===== config.mk =====
export PLATFORM = asap7
export DESIGN_NAME = vec_lfsr
export DESIGN_NICKNAME = d
export VERILOG_FILES = /design/src/rtl/adder_verif_pkg.sv /design/src/rtl/vec_lfsr.sv
export SDC_FILE = /design/constraint.sdc
export NUM_CORES = 1
export LEC_CHECK = 0
export ABC_AREA = 1
export BUFFER_PORTS_ARGS = -buffer_cell BUFx3_ASAP7_75t_R
export CAP_MARGIN = 20
export CELL_PAD_IN_SITES_DETAIL_PLACEMENT = 1
export CELL_PAD_IN_SITES_GLOBAL_PLACEMENT = 2
export CORE_UTILIZATION = 35
export CORNER = WC
export CTS_BUF_LIST = BUFx8_ASAP7_75t_R
export DETAILED_ROUTE_END_ITERATION = 16
export PLACE_DENSITY = 0.92
export SYNTH_ARGS = -nofsm -noshare
export SYNTH_HDL_FRONTEND = slang
export SYNTH_SLANG_ARGS = --single-unit

===== constraint.sdc =====
# times in ps, capacitances in fF
create_clock -name clk -period 310 [get_ports clk]
set_input_delay 15.5 -clock clk [delete_from_list [all_inputs] [get_ports clk]]
set_output_delay 15.5 -clock clk [all_outputs]
set_load 2 [all_outputs]

===== src/rtl/adder_verif_pkg.sv =====
// Shared definitions for the adder sweep checker: FSM state encodings,
// stimulus mode encodings and the 33-bit stimulus LFSR polynomial.
package adder_verif_pkg;

    typedef enum logic [1:0] {
        ST_IDLE  = 2'b00,
        ST_RUN   = 2'b01,
        ST_DRAIN = 2'b10,
        ST_DONE  = 2'b11
    } state_e;

    typedef enum logic {
        MODE_SWEEP = 1'b0,
        MODE_LFSR  = 1'b1
    } mode_e;

    // x^33 + x^20 + 1, Fibonacci form: taps on bit 32 and bit 19.
    // Matches the stimulus vector width 2*16+1.
    localparam logic [32:0] LFSR33_TAPS = 33'h1_0008_0000;

endpackage


===== src/rtl/vec_lfsr.sv =====
// Fibonacci LFSR producing the pseudo-random stimulus vector.
// Shifts towards the MSB; the parity of the tapped bits enters at bit 0.
module vec_lfsr
    import adder_verif_pkg::*;
#(
    parameter int             VW   = 33,
    parameter logic [VW-1:0]  TAPS = VW'(LFSR33_TAPS)
) (
    input  logic          clk,
    input  logic          rst,
    input  logic          load,
    input  logic [VW-1:0] seed,
    input  logic          step,
    output logic [VW-1:0] q
);

    logic [VW-1:0] q_q;
    logic          fb;

    assign fb = ^(q_q & TAPS);
    assign q  = q_q;

    // Load has priority over step so a start can re-seed at any time.
    always_ff @(posedge clk) begin
        if (rst) begin
            q_q <= '0;
        end else if (load) begin
            q_q <= seed;
        end else if (step) begin
            q_q <= {q_q[VW-2:0], fb};
        end
    end

endmodule


* Yosys cells after proc, flatten, opt, wreduce, memory -nomap -nowiden
Index checks and enable logic that the tools add are counted.
** Operators by class
- Multiplexer cells :: 2
- Reduce and logical (&&, ||, !) cells :: 2
** Operators with widths (count)
- 33-bit two-way mux :: 2
- 33-bit XOR reduction :: 1
- 2-bit nonzero test :: 1
** Storage, ports and cells
- Register bits :: 33
- Bits of input ports :: 37
- Output and inout bits :: 33
- Word-level logic and storage cells :: 5

* Logic depth before layout (Yosys ltp)
Gate-level depths: netlist (run 1).
- Word-level depth :: 3
- Mapped depth :: 5
- Mapped depth without buffers :: 4

* Worst setup path after synthesis (run 1)
No wires, ideal clock.
- Path type :: register -> register
- From :: reg q_q[19] (netlist: q[19])
- To :: reg q_q[0] (netlist: q[0])
- Library setup time :: 29.9 ps
- Data arrival time :: 170.5 ps
- Required time :: 280.1 ps
- Slack :: 109.7 ps
- Stages on the path, launching flop included :: 4
- Buffers on the path :: 0
- Clock period less this slack :: 200.3 ps
- Cell sequence :: DFFHQNx1 XOR2x2 NAND2x1 AOI21x1
** On the way
- Word-level cells in the longest chain between the ends :: 3
** RTL lines
- start, declared :: RTL line vec_lfsr.sv:17 : logic [VW-1:0] q_q;
- start signal, assigned :: RTL line vec_lfsr.sv:30 : q_q <= {q_q[VW-2:0], fb};
- 33-bit XOR reduction :: RTL line vec_lfsr.sv:20 : assign fb = ^(q_q & TAPS);
- 33-bit two-way mux :: RTL line vec_lfsr.sv:29 : end else if (step) begin
- 33-bit two-way mux :: RTL line vec_lfsr.sv:27 : end else if (load) begin
No other way between the ends. The select of a mux whose other input is x is not followed.
A chain may end at the register's enable or synchronous reset.

* Final worst setup path (run 1)
- From :: reg q_q[19] (netlist: q[19])
- To :: out q[19]
** RTL lines
- end, declared :: RTL line vec_lfsr.sv:14 : output logic [VW-1:0] q
No word-level cell between the ends.

==> key figures, run 1 <==
Outcome
  • Status: completed

Placement
  • GPL Wtd Cong: 0.508
  • Cells after DPL: 338
  • # port buffers: 69
  • HPWL Detailed: 397 um

STA
  • Final setup TNS: 0 ps
  • Final clock skew: 2.41 ps
  • Crit share post-route: 75.8%
  • RSZ-0062 raised after global routing: no
  • Worst-margin pin slew: 232 ps
  • Slew Limit Fails: 0
  • Final Hold Fails: 0
  • Slew headroom: 27.4%
  • Shortest period the worst path allows: 235 ps
  • Final setup violation count: 0
  • Max Freq: 4260 MHz

CTS
  • TritonCTS clock tree: done
  • Clock transition at the registers of the reported paths: 21 ps
  • Post-CTS sizing: 0
  • Clock buffer depth: 2
  • Hold bufs inserted after CTS: 0
  • H-tree Lvls: 2
  • Worst-Skew Late Latency: 66 ps
  • Root Driver: BUFx8
  • Clock sinks: 33
  • Setup Buffers After CTS: 0
  • Total CTS buffers: 5

Floorplan
  • Initial core utilization: 35.7%
  • Row count: 32
  • Io pins: 70
  • Total Die Area: 116 sq um
  • Core area: 75.6 sq um
  • Die Span X: 10.8 um
  • Die Ht: 10.8 um

Synth
  • Synthesis Warnings: 1
  • Synth unique cells: 10
  • Post-Syn Instances: 216
  • Post-Synthesis Net Count: 253
  • XOR/XNOR share of the synthesized area: 0.594%
  • Post-Synthesis Cell Area: 27.0 sq um
  • Main combinational cell family by area after synthesis: compound AO/OA/AOI/OAI gates
  • Post-synthesis adder-cell area fraction: 0%
  • Register bit total from synthesis: 33
  • Fraction of the mapped netlist area in simple logic gates: 22.5%
  • Compound-cell area share of the yosys netlist: 28.5%
  • Seq/Total Area, Yosys: 35.6%
  • Mapped Avg Cell Area: 0.125 sq um

Final layout
  • Layout Cells excl Fill: 346
  • Diodes inserted: 0
  • Number of flip-flops under the largest register name: 33
  • Fin nets: 318
  • Filler Cell Count: 529
  • Share of cells above drive strength 1: 51.1%
  • Area Overhead vs Synth: 28.7%
  • Post-Route Utilization: 46.0%

Global route
  • Number of global-route vias before repair: 2,052
  • First-pass GRT wire length: 903 um
  • Global Route M2 Usage: 12.4%
  • M4 GRT Util: 3.78%
  • M3 usage: 11.7%
  • Total gr overflow: 0
  • Largest net degree at the start of global routing: 34
  • Total track usage: 6.19%
  • Most Crowded Layer GR: M2

Routing
  • Initial DRT Pass Iterations: 2
  • Vias/cell: 5.56
  • Routed Antenna Nets: 0
  • Wirelength, routed: 539 um
  • # DRC: 0
  • Vias: 1,924
  • Starting DRT DRC Count: 36
  • Routed wire per std cell: 1.56 um

Hold path
  • Min-Delay Path Class: input port to register

Worst setup path
  • CP Launch Type: register
  • Slowest library cell on the worst path: DFFHQNx1
  • Critical path peak fanout: 3
  • Crit-path max cell delay: 90 ps
  • Worst Path Arrival: 219 ps
  • CP required: 295 ps
  • Crit-path cells: INVx2, BUFx3
  • Crit. End Element: primary output
  • WS Path Type: register to primary output

Pwr
  • Worst VDD drop: 2300 uV
  • Leak Pwr: 444 nW
  • P per Cell Area: 7010 nW/um^2

Job
  • Max-Cap Viols: 0
-- cells in the mapped netlist --
cell	instances	area, sq um
AOI21x1	66	7.70
INVx2	31	1.81
BUFx2	7	0.510
NOR2x2	2	0.292
BUFx6f	7	1.02
XOR2x2	1	0.160
DFFHQNx1	33	9.62
INVx1	3	0.131
NAND2x1	33	2.89
AND2x2	33	2.89
-- worst paths after layout --
| path | startpoint | to | slack (ps) | depth (start not counted) |
|---|---|---|---|---|
| worst max-delay path | q[19] | q[19] | 75 | 2 |
| worst min register to register | q[11] | q[12] | 102 | 3 |
| worst min-delay path | seed[30] | q[30] | 4 | 4 |
| worst max register to register | q[19] | q[0] | 102 | 3 |
-- critical path: cells and delay by family, from the launching register on --
family | cells | cell delay [ps]
flip-flops | 1 | 90
buffers and inverters | 2 | 64
-- area by class of cell --
class	count	area, sq um	share of cell area (%)
inverter	34	1.94	5.58
clock inverter	3	0.131	0.377
clock buffer	5	0.875	2.52
tap	64	1.87	5.37
timing repair buffer	72	6.42	18.4
multi-input combinational	135	13.9	40.0
sequential	33	9.62	27.7
-- per-layer routing --
metal | wire length, um | vias to the layer above | share of wire [%]
M6 | 0 | 0 | 0
M7 | 0 | - | 0
M5 | 37 | 0 | 6.9
M2 | 214 | 994 | 40
M1 | - | 795 | -
M4 | 57 | 40 | 11
M3 | 230 | 95 | 43
-- placed cells by master, fill, tap and decap left out --
master | synthesis | final
BUFx3 | 0 | 70
AOI21x1 | 66 | 66
NAND2x1 | 33 | 33
AND2x2 | 33 | 33
DFFHQNx1 | 33 | 33
INVx2 | 31 | 31
INVx1 | 3 | 6
BUFx8 | 0 | 5
NOR2x2 | 2 | 2
BUFx6f | 7 | 2
XOR2x2 | 1 | 1
-- per-stage QoR --
| stage | cell area, sq um | total power [mW] | setup slack, ps | hold WS (ps) |
|---|---|---|---|---|
| after CTS | 34.8 | 0.246 | 71.5 | 3.55 |
| after detailed placement | 33.8 | 0.169 | 68.9 | 76.4 |
| after global routing | 34.8 | 0.252 | 67.7 | 3.18 |
| final | 34.8 | 0.244 | 75.0 | 3.57 |
| after floorplan | 27.0 | 0.151 | 110 | 44.4 |
| after global placement | 33.8 | 0.169 | 73.3 | 75.3 |
-- logic make-up (layout without fill, tap and decap cells) --
kind of cell              after synthesis  count (layout)
DFF                                    33              33
AOI/OAI and AO/OA                      66              66
and+or+nand+nor                        68              68
xor gates and xnor gates                1               1
buffers and inverters                  48             114
-- power breakdown --
group	leakage (nW)	internal (mW)	total, mW	switching (mW)
Clock	17.6	0.0442	0.0785	0.0343
Sequential	90.6	0.106	0.109	0.00274
Combinational	336	0.0266	0.0566	0.0297
Total	444	0.177	0.244	0.0667
Note: power is estimated with default switching activity, not from simulation.
==> run 2: changes to the inputs <==
CORE_UTILIZATION = 29   (was 35)
PLACE_DENSITY = 0.82   (was 0.92)
clock period = 190 ps   (was 310 ps; I/O delays follow)
==> key figures, run 2 (synthesized netlist as in run 1, its figures left out) <==
Outcome
  • Status: complete, but fails checks (was completed)
  • Failing checks: negative hold slack, negative setup slack

Routing
  • Vias/cell: 5.18 (was 5.56)
  • Starting DRT DRC Count: 30 (was 36)
  • Routed wire per std cell: 1.55 um (was 1.56 um)
  • # DRC: 0 (unchanged)
  • Vias: 2,218 (was 1,924)
  • Routed Antenna Nets: 0 (unchanged)
  • Wirelength, routed: 664 um (was 539 um)
  • Initial DRT Pass Iterations: 2 (unchanged)

STA
  • Final setup violation count: 37 (was 0)
  • Setup ws final: -33.8 ps (was 75.0 ps)
  • Worst-margin pin slew: 59.0 ps (was 232 ps)
  • Max Freq: 4470 MHz
  • RSZ-0062 raised after global routing: yes (was no)
  • Slew Limit Fails: 0 (unchanged)
  • Slew headroom: 81.6% (was 27.4%)
  • Hold slack: -0.141 ps (was 3.57 ps)
  • Crit share post-route: 118%
  • Shortest period the worst path allows: 224 ps
  • Final Hold Fails: 1 (was 0)
  • Final clock skew: 2.71 ps (was 2.41 ps)
  • Final setup TNS: -608 ps (was 0 ps)

Placement
  • GPL Wtd Cong: 0.508 (about the same)
  • # port buffers: 69 (unchanged)
  • HPWL Detailed: 434 um (was 397 um)

Final layout
  • Most common cell after layout, fill and taps aside: BUFx6f (was BUFx3)
  • Share of cells above drive strength 1: 64.2% (was 51.1%)
  • Diodes inserted: 0 (unchanged)
  • Fin nets: 394 (was 318)
  • Number of flip-flops under the largest register name: 33 (unchanged)
  • Filler Cell Count: 625 (was 529)
  • Multi-input gate area in the final layout: 14.3 sq um (was 13.9 sq um)
  • Area Overhead vs Synth: 69.0% (was 28.7%)
  • Commonest non-fill, non-tap cells in the layout: 71 x BUFx6f, 66 x AOI21x1, 43 x BUFx3, 34 x BUFx2 (was 70 x BUFx3, 66 x AOI21x1, 33 x NAND2x1, 33 x AND2x2, 33 x DFFHQNx1)
  • Sequential cell area: 9.62 sq um (unchanged)

Pwr
  • Switching share of power: 26.4% (was 27.4%)
  • Total Power: 462 uW (was 244 uW)
  • P_int: 339 uW (was 177 uW)
  • Sw power: 122 uW (was 66.7 uW)
  • Gate power share: 30.7% (was 23.2%)
  • Leak Pwr: 743 nW (was 444 nW)
  • Worst VDD drop: 4120 uV (was 2300 uV)
  • Clk network pwr share: 30.9% (was 32.2%)
  • Sequential group share of total power: 38.4% (was 44.6%)
  • P per Cell Area: 10,100 nW/um^2 (was 7010 nW/um^2)

CTS
  • Clock sinks: 33 (unchanged)
  • Worst-Skew Late Latency: 66 ps (about the same)
  • H-tree Lvls: 2 (unchanged)
  • Total CTS buffers: 5 (unchanged)
  • Clock transition at the registers of the reported paths: 22 ps (was 21 ps)
  • Root Driver: BUFx8 (unchanged)
  • TritonCTS clock tree: done (unchanged)
  • Clock buffer depth: 2 (unchanged)

Global route
  • Number of global-route vias before repair: 2,467 (was 2,052)
  • Total gr overflow: 0 (unchanged)
  • Largest net degree at the start of global routing: 17 (was 34)
  • First-pass GRT wire length: 1110 um (was 903 um)
  • Total track usage: 6.24% (was 6.19%)

Worst setup path
  • Crit. End Element: register (was primary output)
  • WS Path Type: register to register (was register to primary output)
  • R2R cell count: 4 (was 3)
  • CP Launch Type: register (unchanged)
  • Critical path peak fanout: 2 (was 3)
  • Worst Path Arrival: 271 ps (was 219 ps)
  • CP required: 237 ps (was 295 ps)

Floorplan
  • Row count: 35 (was 32)
  • Die Ht: 11.7 um (was 10.8 um)
  • Io pins: 70 (unchanged)
  • Core area: 90.8 sq um (was 75.6 sq um)
  • Die Span X: 11.7 um (was 10.8 um)
  • Total Die Area: 136 sq um (was 116 sq um)
  • Initial core utilization: 29.7% (was 35.7%)

Job
  • Max-Cap Viols: 0 (unchanged)

Hold path
  • Min-Delay Path Class: input port to register (unchanged)
  • Worst Hold Path Cells: 4 (unchanged)
run 2: cell count changes in the layout (fill, tap and decap cells not counted), sizes merged:
cell / delta
BUF: +77
INV: -1
run 2: cell type report:
| class | count | share of cell area, % |
|---|---|---|
| clock buffers | 6 | 2.30 |
| clock inverters | 2 | 0.255 |
| inverters | 34 | 4.31 |
| multi-input cells | 135 | 31.3 |
| flip-flops and latches | 33 | 21.1 |
| well taps | 70 | 4.47 |
| repair buffers | 148 | 36.3 |
run 2: metrics by stage:
step                      cell area (sq um)  std cells  utilization [%]  worst slack, ps
after floorplan                        27.0        216                -            -8.28
after global placement                 35.1        352             38.7            -9.98
after detailed placement               35.1        352             38.7            -13.3
after CTS                              43.2        428             47.6            -33.7
after global routing                   45.7        428             50.3            -41.0
final                                  45.7        428             50.3            -33.8
run 2: final timing paths:
check / end / slack, ps / from
worst min register to register: q[11] / 126 / q[10]
worst max register to register: q[0] / -34 / q[19]
worst max-delay path: q[0] / -34 / q[19]
worst min-delay path: q[10] / -0.1 / seed[10]
run 2: metal layers:
metal	global-route usage, %	routed length (um)	share of wire (%)
M6	0	0	0
M7	0	0	0
M2	12.6	251	38
M5	2.51	35	5.3
M3	13.1	335	50
M4	2.01	42	6.3
run 2: worst max-delay path, cell delays in order, from the launching register on:
cell and delay (ps):
DFFHQNx1 88, BUFx3 38, XOR2x2 48, NAND2x1 14, AOI21x1 18
run 2: what timing repair did:
item / in CTS / in global routing
pin swaps: 0 / 12
endpoints found under the hold margin: 32 / 0
setup buffers: 34 / 0
hold buffers: 34 / 0
resized for setup: 42 / 60
endpoints found under the setup margin: 34 / 66
cloned: 0 / 0
run 2: power groups by stage:
stage	sequential, mW	clock, mW	combinational [mW]
after floorplan	0.182	0	0.0642
after global placement	0.182	0	0.0980
after detailed placement	0.182	0	0.0982
after CTS	0.177	0.145	0.129
after global routing	0.178	0.151	0.149
final	0.177	0.143	0.142
==> run 3: changes to the inputs <==
PLACE_DENSITY = 0.89   (was 0.82)
==> key figures, run 3 (synthesized netlist as in run 1, its figures left out) <==
Outcome
  • Status: complete, but fails checks (unchanged)
  • Failing checks: negative hold slack, negative setup slack (unchanged)

STA
  • Slew headroom: 77.1% (was 81.6%)
  • Hold slack: -0.157 ps (was -0.141 ps)
  • Final setup violation count: 39 (was 37)
  • Final Hold Fails: 1 (unchanged)
  • Crit share post-route: 117% (was 118%)
  • Shortest period the worst path allows: 223 ps (was 224 ps)
  • Final clock skew: 3.08 ps (was 2.71 ps)
  • Setup ws final: -32.8 ps (was -33.8 ps)
  • RSZ-0062 raised after global routing: yes (unchanged)
  • Slew Limit Fails: 0 (unchanged)
  • Max Freq: 4490 MHz (was 4470 MHz)
  • Worst-margin pin slew: 73.1 ps (was 59.0 ps)

Routing
  • Vias/cell: 5.27 (was 5.18)
  • Wirelength, routed: 675 um (was 664 um)
  • Initial DRT Pass Iterations: 2 (unchanged)
  • Starting DRT DRC Count: 34 (was 30)
  • Vias: 2,239 (was 2,218)
  • Routed wire per std cell: 1.59 um (was 1.55 um)
  • # DRC: 0 (unchanged)
  • Routed Antenna Nets: 0 (unchanged)

Worst setup path
  • Critical path peak fanout: 2 (unchanged)
  • CP Launch Type: register (unchanged)
  • WS Path Type: register to register (unchanged)
  • CP required: 236 ps (was 237 ps)
  • Worst Path Arrival: 268 ps (was 271 ps)
  • Crit. End Element: register (unchanged)

Floorplan
  • Die Ht: 11.7 um (unchanged)
  • Total Die Area: 136 sq um (unchanged)
  • Core area: 90.8 sq um (unchanged)
  • Io pins: 70 (unchanged)
  • Initial core utilization: 29.7% (unchanged)
  • Row count: 35 (unchanged)
  • Die Span X: 11.7 um (unchanged)

Placement
  • Post-DP Area: 35.1 sq um (unchanged)
  • # port buffers: 69 (unchanged)
  • HPWL Detailed: 451 um (was 434 um)
  • GPL Wtd Cong: 0.496 (was 0.508)
  • Cells after DPL: 354 (was 352)

Pwr
  • Worst VDD drop: 4200 uV (was 4120 uV)
  • Leak Pwr: 731 nW (was 743 nW)
  • P per Cell Area: 10,400 nW/um^2 (was 10,100 nW/um^2)

Global route
  • M4 GRT Util: 2.81% (was 2.01%)
  • Global Route M2 Usage: 11.9% (was 12.6%)
  • Most Crowded Layer GR: M3 (unchanged)
  • Largest net degree at the start of global routing: 20 (was 17)
  • Number of global-route vias before repair: 2,471 (was 2,467)
  • First-pass GRT wire length: 1110 um (about the same)
  • Total track usage: 6.36% (was 6.24%)
  • Total gr overflow: 0 (unchanged)
  • M3 usage: 13.9% (was 13.1%)

Final layout
  • Number of flip-flops under the largest register name: 33 (unchanged)
  • Fin nets: 391 (was 394)
  • Filler Cell Count: 629 (was 625)
  • Layout Cells excl Fill: 425 (was 428)
  • Share of cells above drive strength 1: 63.7% (was 64.2%)
  • Diodes inserted: 0 (unchanged)
  • Area Overhead vs Synth: 67.1% (was 69.0%)
  • Commonest non-fill, non-tap cells in the layout: 66 x AOI21x1, 65 x BUFx6f, 49 x BUFx3 (was 71 x BUFx6f, 66 x AOI21x1, 43 x BUFx3, 34 x BUFx2)
  • Most common cell after layout, fill and taps aside: AOI21x1 (was BUFx6f)
  • Final instance area: 45.1 sq um (was 45.7 sq um)

CTS
  • H-tree Lvls: 2 (unchanged)
  • Clock buffer depth: 2 (unchanged)
  • Clock sinks: 33 (unchanged)
  • Worst-Skew Late Latency: 66 ps (about the same)
  • Total CTS buffers: 5 (unchanged)
  • Clock transition at the registers of the reported paths: 20 ps (was 22 ps)
  • Root Driver: BUFx8 (unchanged)
  • TritonCTS clock tree: done (unchanged)

Job
  • Max-Cap Viols: 0 (unchanged)

Hold path
  • Min-Delay Path Class: input port to register (unchanged)
-- run 3: cell count changes in the layout (fill, tap and decap cells not counted), sizes merged --
cell	delta
BUF	-2
INV	-1
-- run 3: final cells by class --
| class | instances | area (sq um) | share of cell area (%) |
|---|---|---|---|
| clock buffers | 7 | 1.22 | 2.71 |
| flip-flops and latches | 33 | 9.62 | 21.3 |
| multi-input cells | 135 | 14.2 | 31.5 |
| repair buffers | 145 | 16.0 | 35.5 |
| well taps | 70 | 2.04 | 4.52 |
| inverters | 34 | 1.95 | 4.33 |
| clock inverters | 1 | 0.0583 | 0.129 |
-- run 3: per-layer routing --
metal	wire length (um)	vias to the layer above
M3	347	98
M2	246	1162
M7	0	-
M4	50	38
M5	31	0
M1	-	941
M6	0	0
-- run 3: power breakdown --
group | switching [mW] | total, mW | internal (mW)
combinational | 0.0600 | 0.139 | 0.0786
sequential | 0.00452 | 0.177 | 0.173
clock | 0.0562 | 0.155 | 0.0984
total | 0.121 | 0.471 | 0.350
-- run 3: what timing repair did --
| action | in CTS | in global routing |
|---|---|---|
| setup buffers | 32 | 4 |
| endpoints found under the hold margin | 28 | 0 |
| setup endpoints to repair | 34 | 66 |
| gates resized for setup | 43 | 56 |
| pin swaps | 1 | 12 |
| hold buffers | 28 | 0 |
-- run 3: worst paths after layout --
kind	start	end	slack, ps	depth (start not counted)
worst min-delay path	seed[10]	q[10]	-0.2	4
worst max register to register	q[19]	q[0]	-33	4
worst max-delay path	q[19]	q[0]	-33	4
worst min register to register	q[0]	q[1]	126	4
-- run 3: worst max-delay path, cell delays in order (launching register included) --
cell and delay, ps:
DFFHQNx1 86, BUFx3 37, XOR2x2 48, NAND2x1 14, AOI21x1 18
-- run 3: per-stage QoR --
step / setup TNS [ps] / power (mW) / util (%) / worst slack, ps
after floorplan: -8.28 / 0.246 / - / -8.28
after global placement: -54.3 / 0.280 / 38.7 / -10.4
after detailed placement: -103 / 0.281 / 38.7 / -12.5
after CTS: -527 / 0.461 / 47.0 / -34.7
after global routing: -900 / 0.487 / 49.7 / -39.9
final: -608 / 0.471 / 49.7 / -32.8
